`config.mk`:
```
export PLATFORM = asap7
export DESIGN_NAME = led_pattern_gen
export DESIGN_NICKNAME = d
export VERILOG_FILES = /design/src/rtl/led_pkg.sv /design/src/rtl/led_pattern_gen_channel.sv /design/src/rtl/led_pattern_gen.sv
export SDC_FILE = /design/constraint.sdc
export NUM_CORES = 1
export LEC_CHECK = 0
export BUFFER_PORTS_ARGS = -buffer_cell BUFx2_ASAP7_75t_R
export CORE_ASPECT_RATIO = 0.9
export CORE_MARGIN = 1
export CORE_UTILIZATION = 40
export CORNER = BC
export CTS_CLUSTER_SIZE = 30
export DETAILED_ROUTE_END_ITERATION = 10
export PLACE_DENSITY = 0.63
export SYNTH_ARGS = -nofsm -noshare
export SYNTH_HDL_FRONTEND = slang
export SYNTH_HIERARCHICAL = 1
export SYNTH_MINIMUM_KEEP_SIZE = 0
export SYNTH_SLANG_ARGS = --single-unit
```
`constraint.sdc`:
```
# times in ps, capacitances in fF
create_clock -name clk -period 700 [get_ports clk]
set_clock_uncertainty 5 [all_clocks]
set_input_delay 70 -clock clk [delete_from_list [all_inputs] [get_ports clk]]
set_output_delay 70 -clock clk [all_outputs]
set_load 5 [all_outputs]
```
`src/rtl/led_pkg.sv`:
```
// Shared encodings for the multi-channel LED pattern generator.
package led_pkg;

  typedef enum logic [1:0] {
    MODE_OFF     = 2'd0,
    MODE_STATIC  = 2'd1,
    MODE_BLINK   = 2'd2,
    MODE_BREATHE = 2'd3
  } mode_e;

  typedef enum logic {
    ST_UP   = 1'b0,
    ST_DOWN = 1'b1
  } breathe_e;

endpackage

```
`src/rtl/led_pattern_gen_channel.sv`:
```
// One LED channel: mode/level registers, blink phase, breathe ramp FSM and PWM output flop.
module led_channel
  import led_pkg::*;
#(
  parameter int unsigned PWM_W = 8
) (
  input  logic             clk,
  input  logic             rst,
  input  logic             tick,
  input  logic             wr,
  input  logic [1:0]       mode_in,
  input  logic [PWM_W-1:0] level_in,
  input  logic [PWM_W-1:0] pwm_cnt,
  output logic             led
);

  mode_e            mode_q, mode_d;
  logic [PWM_W-1:0] level_q, level_d;
  logic             phase_q, phase_d;
  logic [PWM_W-1:0] ramp_q, ramp_d;
  breathe_e         st_q, st_d;
  logic [PWM_W-1:0] duty;
  logic             led_d;

  always_ff @(posedge clk or posedge rst) begin
    if (rst) begin
      mode_q  <= MODE_OFF;
      level_q <= '0;
      phase_q <= 1'b0;
      ramp_q  <= '0;
      st_q    <= ST_UP;
      led     <= 1'b0;
    end else begin
      mode_q  <= mode_d;
      level_q <= level_d;
      phase_q <= phase_d;
      ramp_q  <= ramp_d;
      st_q    <= st_d;
      led     <= led_d;
    end
  end

  // A write takes priority over a coincident tick and restarts the pattern.
  always_comb begin
    mode_d  = mode_q;
    level_d = level_q;
    phase_d = phase_q;
    ramp_d  = ramp_q;
    st_d    = st_q;
    if (wr) begin
      mode_d  = mode_e'(mode_in);
      level_d = level_in;
      phase_d = 1'b0;
      ramp_d  = '0;
      st_d    = ST_UP;
    end else if (tick) begin
      if (mode_q == MODE_BLINK) begin
        phase_d = ~phase_q;
      end
      if (mode_q == MODE_BREATHE) begin
        unique case (st_q)
          ST_UP: begin
            if (ramp_q < level_q) begin
              ramp_d = ramp_q + PWM_W'(1);
            end else begin
              st_d = ST_DOWN;
              if (ramp_q != '0) ramp_d = ramp_q - PWM_W'(1);
            end
          end
          ST_DOWN: begin
            if (ramp_q != '0) begin
              ramp_d = ramp_q - PWM_W'(1);
            end else begin
              st_d = ST_UP;
              if (level_q != '0) ramp_d = ramp_q + PWM_W'(1);
            end
          end
        endcase
      end
    end
  end

  always_comb begin
    duty = '0;
    unique case (mode_q)
      MODE_OFF:     duty = '0;
      MODE_STATIC:  duty = level_q;
      MODE_BLINK:   duty = phase_q ? level_q : '0;
      MODE_BREATHE: duty = ramp_q;
    endcase
    led_d = (pwm_cnt < duty);
  end

endmodule

```
`src/rtl/led_pattern_gen.sv`:
```
// Multi-channel LED driver: shared prescaler tick and free-running PWM counter feeding N_CH channels.
module led_pattern_gen
  import led_pkg::*;
#(
  parameter int unsigned N_CH    = 3,
  parameter int unsigned PWM_W   = 8,
  parameter int unsigned PRESC_W = 24
) (
  input  logic                                         clk,
  input  logic                                         rst,
  input  logic [PRESC_W-1:0]                           presc_div,
  input  logic                                         cfg_wr,
  input  logic [((N_CH > 1) ? $clog2(N_CH) : 1)-1:0]   cfg_ch,
  input  logic [1:0]                                   cfg_mode,
  input  logic [PWM_W-1:0]                             cfg_level,
  output logic                                         tick,
  output logic [N_CH-1:0]                              led
);

  localparam int unsigned CH_W = (N_CH > 1) ? $clog2(N_CH) : 1;

  logic [PRESC_W-1:0] presc_cnt_q, presc_cnt_d;
  logic               tick_d;
  logic [PWM_W-1:0]   pwm_cnt_q;

  // No early reload: if presc_div drops below the count, it runs on and wraps.
  always_comb begin
    tick_d      = 1'b0;
    presc_cnt_d = presc_cnt_q + PRESC_W'(1);
    if (presc_cnt_q == presc_div) begin
      tick_d      = 1'b1;
      presc_cnt_d = '0;
    end
  end

  always_ff @(posedge clk or posedge rst) begin
    if (rst) begin
      presc_cnt_q <= '0;
      tick        <= 1'b0;
      pwm_cnt_q   <= '0;
    end else begin
      presc_cnt_q <= presc_cnt_d;
      tick        <= tick_d;
      pwm_cnt_q   <= pwm_cnt_q + PWM_W'(1);
    end
  end

  for (genvar i = 0; i < N_CH; i++) begin : g_ch
    // Out-of-range channel indices match no instance, so such writes vanish.
    logic wr_sel;
    assign wr_sel = cfg_wr && (cfg_ch == CH_W'(i));

    led_channel #(
      .PWM_W (PWM_W)
    ) u_ch (
      .clk      (clk),
      .rst      (rst),
      .tick     (tick),
      .wr       (wr_sel),
      .mode_in  (cfg_mode),
      .level_in (cfg_level),
      .pwm_cnt  (pwm_cnt_q),
      .led      (led[i])
    );
  end

endmodule

```
==> results of run 1 <==
## logic make-up after synthesis
| kind of cell | after synthesis | synth area share (%) |
|---|---|---|
| other | 4 | 0.161 |
| XOR/XNOR | 46 | 6.88 |
| AND/OR/NAND/NOR | 277 | 25.1 |
| adder cells (fa/ha/maj) | 12 | 1.45 |
| buffers and inverters | 118 | 7.56 |
| flip-flops | 96 | 33.5 |
| AO/OA/AOI/OAI | 225 | 25.3 |
## worst paths after layout
path                                   startpoint  depth (start not counted)                 endpoint
max                        g_ch[2].u_ch/ramp_q[7]                          7   g_ch[2].u_ch/ramp_q[3]
max reg2reg                g_ch[2].u_ch/ramp_q[7]                          7   g_ch[2].u_ch/ramp_q[3]
min reg2reg                          pwm_cnt_q[0]                          0             pwm_cnt_q[0]
max in group asynchronous                     rst                          2          presc_cnt_q[10]
min                                  cfg_level[4]                          2  g_ch[0].u_ch/level_q[4]
min in group asynchronous                     rst                          2  g_ch[2].u_ch/level_q[6]
## per-stage QoR
stage	hold slack (ps)	area (µm²)	util [%]	worst slack (ps)
final	27.6	117	43.9	412
after detailed placement	33.4	114	42.9	405
after global placement	33.2	114	42.9	408
after CTS	27.1	117	43.9	415
after global routing	24.2	117	43.9	405
after floorplan	30.6	113	-	459
## critical path, cell delays in order, from the launching register on
cell and delay [ps]:
DFFASRHQNx1 72, INVx1 19, AO22x2 28, OR3x1 28
OAI21x1 50, AO21x2 30, AO32x1 22, AO31x2 18
## power by group
part | total, mW | internal [mW] | switching, mW
registers | 0.185 | 0.157 | 0.0279
logic | 0.115 | 0.0633 | 0.0515
clock network | 0.130 | 0.0419 | 0.0883
total | 0.430 | 0.263 | 0.168
## layer usage
layer | wire (µm) | GRT usage, % | up-vias
M7 | 0 | 0 | -
M6 | 0 | 0 | 0
M5 | 48 | 1.59 | 0
M4 | 143 | 1.76 | 53
M3 | 1060 | 15.3 | 354
M2 | 937 | 20.0 | 4447
M1 | - | - | 2893
## placed cells by master (no fill, tap or decap), types with 5 or more instances in the layout
cell type	n
BUFx2	42
OA22x2	18
AOI211x1	6
OR3x1	40
XOR2x2	13
OA21x2	51
AO32x1	12
OR2x2	9
INVx3	7
AND5x1	6
TIEHIx1	96
OR4x1	31
NOR2x1	15
AND2x2	36
OR5x1	5
NAND2x1	70
OAI21x1	21
AO211x2	6
MAJx2	12
AND4x1	15
XNOR2x2	27
AND3x2	15
AO21x1	43
AOI21x1	18
DFFASRHQNx1	96
XNOR2x1	6
INVx1	60
AND3x1	15
AND2x4	7
OA222x2	9
BUFx4	9
INVx2	10
AO21x2	6
OA211x2	8
AO22x1	6
## layout make-up
type	instances	area share, %
clock buffer	9	0.785
clock inverter	7	1.41
inverter	76	3.12
multi-input combinational	560	54.5
sequential	96	31.1
tap	114	2.84
tie	96	3.59
timing repair buffer	42	2.62
## sequential cells by signal, indices dropped and copies added (netlist names)
register	flops
g_ch.u_ch/led	3
g_ch.u_ch/level_q	24
g_ch.u_ch/mode_q	6
g_ch.u_ch/phase_q	3
g_ch.u_ch/ramp_q	24
g_ch.u_ch/st_q	3
presc_cnt_q	24
pwm_cnt_q	8
tick	1
==> impl_metrics.py, run 1 <==
metrics = {
    "worst_setup_path": {
        "reg2reg_slack_ps": 412,
        "crit_path_end_kind": "register",
        "arrival_ps": 324,
        "worstSetupPathType": "reg2reg",
        "worstPathRequired_ps": 736,
        "start_kind": "register",
        "crit_fanout": 16,
    },
    "yosys": {
        "async_reset_ff_share_pct": 100,
        "synth_area_um2": 109,
        "synth_area_per_cell_um2": 0.140,
        "syn_inst": 778,
        "yosysSeqAreaShare_pct": 33.5,
        "netlist.top_cell.by_area": "DFFASRHQNx1",
        "yosys-top-cells-area": "DFFASRHQNx1, NAND2x1, OA21x2",
        "ys_warn_count": 35,
        "yosys.area.top_type_share_pct": 33.5,
        "synth_cell_types": 49,
        "synth-seq-cells": 96,
        "synth_commonest_cells": "DFFASRHQNx1, NAND2x1, INVx1, OA21x2, AO21x1",
        "synth_most_common_cell": "DFFASRHQNx1",
        "synth_flop_cell": "DFFASRHQNx1",
    },
    "sta": {
        "rsz0062_at_grt": "false",
        "setup_viol": 0,
        "min_period_over_period_pct": 41.1,
        "tns_ps": 0,
        "hold_viol_final": 0,
        "min_period_ps": 288,
        "timing.fmax_mhz": 3470,
        "relSlewSlack_pct": 34.8,
        "tightest_slew_ps": 209,
        "slew_viol_final": 0,
    },
    "final_layout": {
        "nFillCells": 1419,
        "layout.cells.non_filler": 1000,
        "ff_latch_area_um2": 36.4,
        "layout.nets": 920,
        "drive_gt1_share_pct": 34.7,
        "insertedDiodeCount": 0,
        "multi_input_area_um2": 63.8,
        "synthToLayoutAreaGrowth_pct": 7.75,
    },
    "clocking": {
        "cts_tree": "done",
        "cts_setup_buffers": 0,
        "cts.repair.resized": 0,
        "cts_buffers": 9,
        "clkLatencyLatePin_ps": 53,
        "clock_path_buffers": 2,
        "cts_sinks": 96,
        "cts_hold_buffers": 0,
        "cts_root_buffer": "BUFx4",
        "cts-htree-levels": 3,
        "clk_pin_slew_ps": 26,
    },
    "die": {
        "ios": 43,
        "die_h_um": 17.6,
        "core_um2": 267,
        "rows": 57,
        "die_w_um": 19.4,
        "fp.dieArea_um2": 341,
        "start_util_pct": 40.7,
    },
    "power_and_ir_drop": {
        "p_leak_nw": 63.6,
        "peakVddDrop_v": 0.00114,
        "power.density_mw_per_mm2": 3680,
        "total_power_uw": 430,
    },
    "global_route": {
        "grt_pass1_vias": 6780,
        "grtUsageTotal_pct": 7.91,
        "grt.overflow.total": 0,
        "grt_pass1_wl_um": 3440,
        "grt_max_degree": 34,
    },
    "drt": {
        "vias": 7747,
        "wl_um": 2190,
        "wl_per_cell_um": 2.19,
        "drc_errors": 0,
        "drtIter0Drc": 230,
        "via_per_inst": 7.75,
        "ant_nets": 0,
        "drt_first_pass_iters": 3,
    },
    "worst_hold_path": {
        "hp-class": "in2reg",
    },
    "flow_run": {
        "maxCapViolCount": 0,
    },
    "status": {
        "status": "finished, final reports clean",
    },
    "place": {
        "post-place-cells": 984,
        "place_congestion": 0.571,
        "dpl.hpwl_um": 1620,
        "io_buffers": 42,
    },
}
No activity file was read; power rests on OpenSTA's default activity.
==> run 2, diff against run 1 <==
--- a/config.mk
+++ b/config.mk
@@ -5,6 +5,7 @@
 export SDC_FILE = /design/constraint.sdc
 export NUM_CORES = 1
 export LEC_CHECK = 0
+export ABC_AREA = 1
 export BUFFER_PORTS_ARGS = -buffer_cell BUFx2_ASAP7_75t_R
 export CORE_ASPECT_RATIO = 0.9
 export CORE_MARGIN = 1
==> constraint.sdc (replaced) <==
# times in ps, capacitances in fF
create_clock -name clk -period 280 [get_ports clk]
set_clock_uncertainty 5 [all_clocks]
set_input_delay 28 -clock clk [delete_from_list [all_inputs] [get_ports clk]]
set_output_delay 28 -clock clk [all_outputs]
set_load 5 [all_outputs]
==> run 2 against run 1 <==
Effect of this change: synthesized area rose by 29%; first-iteration DRC count decreased by 35%; critical path depth increased by 3; die area is 26% higher; worst setup slack lost 390 ps; clock power increased by 130%; core utilization fell by 0.44 points.
==> impl_metrics.py, run 2 <==
metrics = {
    "sta": {
        "min_period_over_period_pct": 91.3,
        "setup_viol": 0,
        "relSlewSlack_pct": 55.6,
        "fin_ws_ps": 24.5,
        "tns_ps": 0,
        "slew_viol_final": 0,
        "tightest_slew_ps": 142,
        "min_period_ps": 256,
        "timing.fmax_mhz": 3910,
        "rsz0062_at_grt": "false",
        "hold_viol_final": 0,
        "fin_hold_ws_ps": 3.23,
    },
    "drt": {
        "drtIter0Drc": 149,
        "drt_first_pass_iters": 3,
        "ant_nets": 0,
        "wl_per_cell_um": 1.84,
        "m2Wirelength_um": 1080,
        "wl_um": 2480,
        "via_per_inst": 6.49,
        "top_layer": "M5",
        "drc_errors": 0,
        "dr_wl_m4_um": 112,
        "vias": 8755,
        "dr_wl_m3_um": 1230,
    },
    "worst_setup_path": {
        "crit_path_top_delay_cell": "DFFASRHQNx1",
        "worst-path-buf-inv": 2,
        "worstPathRequired_ps": 314,
        "crit_fanout": 10,
        "worstSetupPathType": "reg2reg",
        "start_kind": "register",
        "arrival_ps": 289,
        "slowest_delay_ps": 73,
        "cp_cell_sequence": "INVx3 -> NOR2x1 -> OAI21x1 -> AOI21x1 -> OAI21x1 -> NOR2x2 -> OAI21x1 -> BUFx6f -> NAND2x2 -> OAI21x1",
        "crit_path_end_kind": "register",
        "crit_top_cell": "OAI21x1",
        "crit_family": "flip-flops",
    },
    "global_route": {
        "grtUsageTotal_pct": 7.26,
        "grt_max_degree": 25,
        "grt_pass1_wl_um": 4040,
        "grt_pass1_vias": 8199,
        "grt.overflow.total": 0,
    },
    "yosys": {
        "synth_area_per_cell_um2": 0.129,
        "yosysSeqAreaShare_pct": 26.0,
        "async_reset_ff_share_pct": 100,
        "synth_flop_cell": "DFFASRHQNx1",
        "yosys-top-cells-area": "DFFASRHQNx1, NOR2x1, XOR2x2",
        "netlist.top_cell.by_area": "DFFASRHQNx1",
        "synth-seq-cells": 96,
        "yosys.area.top_type_share_pct": 26.0,
        "ys_warn_count": 35,
        "synth_most_common_cell": "NOR2x1",
        "syn_inst": 1089,
        "synth_commonest_cells": "NOR2x1, NAND2x1, INVx1, DFFASRHQNx1, XOR2x2",
        "synth_area_um2": 140,
        "synth_cell_types": 35,
    },
    "clocking": {
        "clkLatencyLatePin_ps": 52,
        "cts-htree-levels": 3,
        "cts_root_buffer": "BUFx4",
        "cts_setup_buffers": 0,
        "cts_buffers": 9,
        "clk_pin_slew_ps": 23,
        "cts_tree": "done",
        "clock_path_buffers": 2,
        "cts_sinks": 96,
    },
    "power_and_ir_drop": {
        "p_leak_nw": 86.8,
        "peakVddDrop_v": 0.00397,
        "power.density_mw_per_mm2": 11000,
    },
    "die": {
        "ios": 43,
        "start_util_pct": 40.6,
        "die_w_um": 21.7,
        "core_um2": 345,
        "fp.dieArea_um2": 429,
        "rows": 65,
        "die_h_um": 19.8,
    },
    "place": {
        "io_buffers": 42,
        "dpl.hpwl_um": 1960,
        "post-place-ws_ps": 30.1,
        "place_congestion": 0.558,
        "post-place-cells": 1314,
    },
    "final_layout": {
        "layout.cells.non_filler": 1349,
        "insertedDiodeCount": 0,
        "final_cell_mix": "NOR2x1, NAND2x1, INVx1",
        "drive_gt1_share_pct": 26.6,
        "synthToLayoutAreaGrowth_pct": 6.82,
        "reg_top3": "g_ch.u_ch/level_q: 24 flops, g_ch.u_ch/ramp_q: 24 flops, presc_cnt_q: 24 flops",
        "layout.nets": 1254,
        "fin_util_pct": 43.4,
        "nFillCells": 1770,
        "layout_commonest_cell": "NOR2x1",
    },
    "status": {
        "status": "finished, final reports clean",
    },
    "flow_run": {
        "maxCapViolCount": 0,
    },
    "worst_hold_path": {
        "hp-class": "in2async",
    },
}
[run 2: cell types whose count changed in the layout (fill, tap and decap cells not counted), moves of 21 or more]
| cell | previous run | this run |
|---|---|---|
| OAI21x1 | 21 | 77 |
| NOR2x1 | 15 | 176 |
| XOR2x2 | 13 | 91 |
| NOR2x2 | 0 | 25 |
| OA21x2 | 51 | 0 |
| INVx1 | 60 | 120 |
| AOI21x1 | 18 | 55 |
| OR4x1 | 31 | 4 |
| NAND2x1 | 70 | 135 |
| OR3x1 | 40 | 0 |
| BUFx2 | 42 | 63 |
| NAND3x1 | 3 | 25 |
| NAND2x2 | 0 | 35 |
[run 2: path summary, 6_finish.rpt]
kind | startpoint | to | slack, ps | cells after the start
worst max-delay path | g_ch[2].u_ch/ramp_q[3] | g_ch[2].u_ch/ramp_q[0] | 24 | 10
max in group asynchronous | rst | presc_cnt_q[8] | 200 | 3
min in group clk | cfg_level[1] | g_ch[0].u_ch/level_q[1] | 8 | 4
worst max register to register | g_ch[2].u_ch/ramp_q[3] | g_ch[2].u_ch/ramp_q[0] | 24 | 10
worst min register to register | pwm_cnt_q[0] | pwm_cnt_q[0] | 34 | 0
worst min-delay path | rst | pwm_cnt_q[7] | 3 | 2
[run 2: final cells by class]
type / instances / area [µm²] / area share, %
clock buffers: 11 / 1.17 / 0.779
clock inverters: 4 / 0.350 / 0.234
inverters: 150 / 7.22 / 4.82
multi-input cells: 780 / 90.2 / 60.2
flip-flops and latches: 96 / 36.4 / 24.3
well taps: 130 / 3.79 / 2.53
tie cells: 96 / 4.20 / 2.80
repair buffers: 82 / 6.44 / 4.30
[run 2: repair_timing]
action	CTS	global route
hold endpoints to repair	30	0
hold buffers	20	0
resized for setup	0	0
[run 2: per-layer routing]
| metal | GRT usage [%] | up-vias |
|---|---|---|
| M7 | 0 | - |
| M6 | 0 | 0 |
| M5 | 1.79 | 0 |
| M4 | 1.16 | 53 |
| M3 | 14.8 | 271 |
| M2 | 17.5 | 4924 |
| M1 | - | 3507 |
[run 2: metrics by stage]
stage / power [mW] / cell area [µm²]
floorplan: 1.31 / 144
global placement: 1.36 / 147
detailed placement: 1.36 / 147
CTS: 1.67 / 150
global route: 1.72 / 150
finish: 1.65 / 150
[run 2: cell families (layout without fill, tap and decap cells)]
family / count (synthesis) / in the layout / share of synthesized area, %
AO/OA/AOI/OAI: 196 / 196 / 16.1
flip-flops: 96 / 96 / 26.0
other: 4 / 96 / 0.125
buffers and inverters: 209 / 247 / 9.58
AND/OR/NAND/NOR: 464 / 464 / 34.5
XOR/XNOR: 117 / 117 / 13.5
adder cells (fa/ha/maj): 3 / 3 / 0.281
[run 2: worst register-to-register path: stages (launching register included)]
cell and delay [ps]:
DFFASRHQNx1 73, INVx3 27, NOR2x1 13, OAI21x1 13, AOI21x1 10, OAI21x1 23, NOR2x2 21, OAI21x1 16
BUFx6f 22, NAND2x2 15, OAI21x1 6
[run 2: where the power goes]
group          internal [mW]  leakage, nW  total [mW]  switching, mW
clock                  0.108         1.14       0.297          0.190
combinational          0.342         75.5       0.841          0.499
sequential             0.405         10.2       0.513          0.108
==> run 3, diff against run 2 <==
--- a/config.mk
+++ b/config.mk
@@ -11,6 +11,7 @@
 export CORE_MARGIN = 1
 export CORE_UTILIZATION = 40
 export CORNER = BC
+export CTS_BUF_LIST = BUFx4_ASAP7_75t_R
 export CTS_CLUSTER_SIZE = 30
 export DETAILED_ROUTE_END_ITERATION = 10
 export PLACE_DENSITY = 0.63
==> run 3 against run 2 <==
Effect of this change: die area stayed put; worst hold slack got worse by 0.82 ps; maximum frequency is 0.39% higher; first-iteration DRC count shrank 6.7%; final area about the same; via count decreased by 0.16%; core utilization about the same; sequential power about the same; combinational power hardly changed; power down 0.61%; sequential share of layout area barely moved; wire length is essentially flat.
==> impl_metrics.py, run 3 (synthesized netlist as in run 2, its figures left out) <==
metrics = {
    "sta": {
        "setup_viol": 0,
        "tns_ps": 0,
        "slew_viol_final": 0,
        "hold_viol_final": 0,
        "min_period_ps": 255,
        "min_period_over_period_pct": 90.9,
        "rsz0062_at_grt": "false",
        "relSlewSlack_pct": 55.4,
        "tightest_slew_ps": 143,
        "timing.fmax_mhz": 3930,
    },
    "global_route": {
        "grt_max_degree": 25,
        "grt_pass1_wl_um": 4040,
        "grtUsageTotal_pct": 7.26,
        "grt_pass1_vias": 8209,
        "grt.overflow.total": 0,
    },
    "clocking": {
        "cts.repair.resized": 0,
        "cts_tree": "done",
        "clk_pin_slew_ps": 23,
        "clkLatencyLatePin_ps": 52,
        "cts-htree-levels": 3,
        "cts_buffers": 9,
        "cts_sinks": 96,
        "cts_setup_buffers": 0,
        "cts_root_buffer": "BUFx4",
        "clock_path_buffers": 2,
        "cts_hold_buffers": 20,
    },
    "final_layout": {
        "drive_gt1_share_pct": 26.6,
        "reg_top3": "g_ch.u_ch/level_q: 24 flops, g_ch.u_ch/ramp_q: 24 flops, presc_cnt_q: 24 flops",
        "nFillCells": 1772,
        "layout.nets": 1254,
        "layout.cells.non_filler": 1349,
        "layout_commonest_cell": "NOR2x1",
        "insertedDiodeCount": 0,
        "synthToLayoutAreaGrowth_pct": 6.76,
        "final_cell_mix": "NOR2x1, NAND2x1, INVx1",
    },
    "die": {
        "fp.dieArea_um2": 429,
        "die_h_um": 19.8,
        "die_w_um": 21.7,
        "start_util_pct": 40.6,
        "ios": 43,
        "core_um2": 345,
        "rows": 65,
    },
    "worst_setup_path": {
        "arrival_ps": 289,
        "crit_path_end_kind": "register",
        "worstSetupPathType": "reg2reg",
        "worstPathRequired_ps": 314,
        "start_kind": "register",
        "crit_fanout": 10,
    },
    "drt": {
        "wl_per_cell_um": 1.84,
        "ant_nets": 0,
        "drc_errors": 0,
        "drt_first_pass_iters": 3,
        "wl_um": 2480,
        "drtIter0Drc": 139,
        "via_per_inst": 6.48,
        "vias": 8741,
    },
    "worst_hold_path": {
        "hp-class": "in2async",
    },
    "place": {
        "post-place-cells": 1314,
        "io_buffers": 42,
        "place_congestion": 0.558,
        "dpl.hpwl_um": 1960,
    },
    "status": {
        "status": "finished, final reports clean",
    },
    "power_and_ir_drop": {
        "power.density_mw_per_mm2": 11000,
        "peakVddDrop_v": 0.00396,
        "p_leak_nw": 86.8,
    },
    "flow_run": {
        "maxCapViolCount": 0,
    },
}
[run 3: cell count changes in the layout (fill, tap and decap cells not counted), sizes merged]
cell / before / now
BUF: 93 / 92
INV: 154 / 155
[run 3: path summary, 6_finish.rpt]
kind | from | end | slack (ps) | depth (start not counted)
min in group clk | cfg_level[1] | g_ch[1].u_ch/level_q[1] | 8 | 4
worst min register to register | pwm_cnt_q[0] | pwm_cnt_q[0] | 34 | 0
max in group asynchronous | rst | presc_cnt_q[8] | 201 | 3
worst min-delay path | rst | pwm_cnt_q[7] | 2 | 2
worst max register to register | g_ch[2].u_ch/ramp_q[3] | g_ch[2].u_ch/ramp_q[1] | 25 | 10
worst max-delay path | g_ch[2].u_ch/ramp_q[3] | g_ch[2].u_ch/ramp_q[1] | 25 | 10
[run 3: layer usage]
metal  GRT usage [%]  part of all wire (%)  vias to the layer above  wire, µm
M1                 -                     -                     3507         -
M2              17.5                    43                     4908      1080
M3              14.8                    49                      273      1230
M4              1.16                   4.6                       53       113
M5              1.73                   2.5                        0        62
M6                 0                     0                        0         0
M7                 0                     0                        -         0
[run 3: layout make-up]
cell class / count / area (µm²) / share of cell area [%]
inverter: 150 / 7.22 / 4.82
tap: 130 / 3.79 / 2.53
tie: 96 / 4.20 / 2.81
multi-input combinational: 780 / 90.2 / 60.3
clock buffer: 10 / 1.02 / 0.682
clock inverter: 5 / 0.408 / 0.273
timing repair buffer: 82 / 6.44 / 4.31
sequential: 96 / 36.4 / 24.3
[run 3: report_power, final]
part	total [mW]	leakage [nW]	internal (mW)	switching, mW
clock	0.287	1.05	0.0966	0.191
sequential	0.513	10.2	0.405	0.108
combinational	0.841	75.5	0.342	0.499
total	1.64	86.8	0.843	0.798
[run 3: critical path, cell delays in order, from the launching register on]
cell and delay, ps:
DFFASRHQNx1 73, INVx3 27, NOR2x1 13, OAI21x1 13
AOI21x1 10, OAI21x1 23, NOR2x2 20, OAI21x1 15
BUFx6f 22, NAND2x2 8, OAI21x1 6
[run 3: through the flow]
step                area, µm²  worst slack (ps)  hold slack (ps)  utilization, %  total power [mW]
CTS                       150              27.1             1.10            43.4              1.66
floorplan                 144              62.9             25.3               -              1.31
global placement          147              33.6             35.1            42.6              1.36
global route              150              16.7             2.91            43.4              1.71
detailed placement        147              30.1             35.6            42.6              1.36
finish                    150              25.5             2.41            43.4              1.64
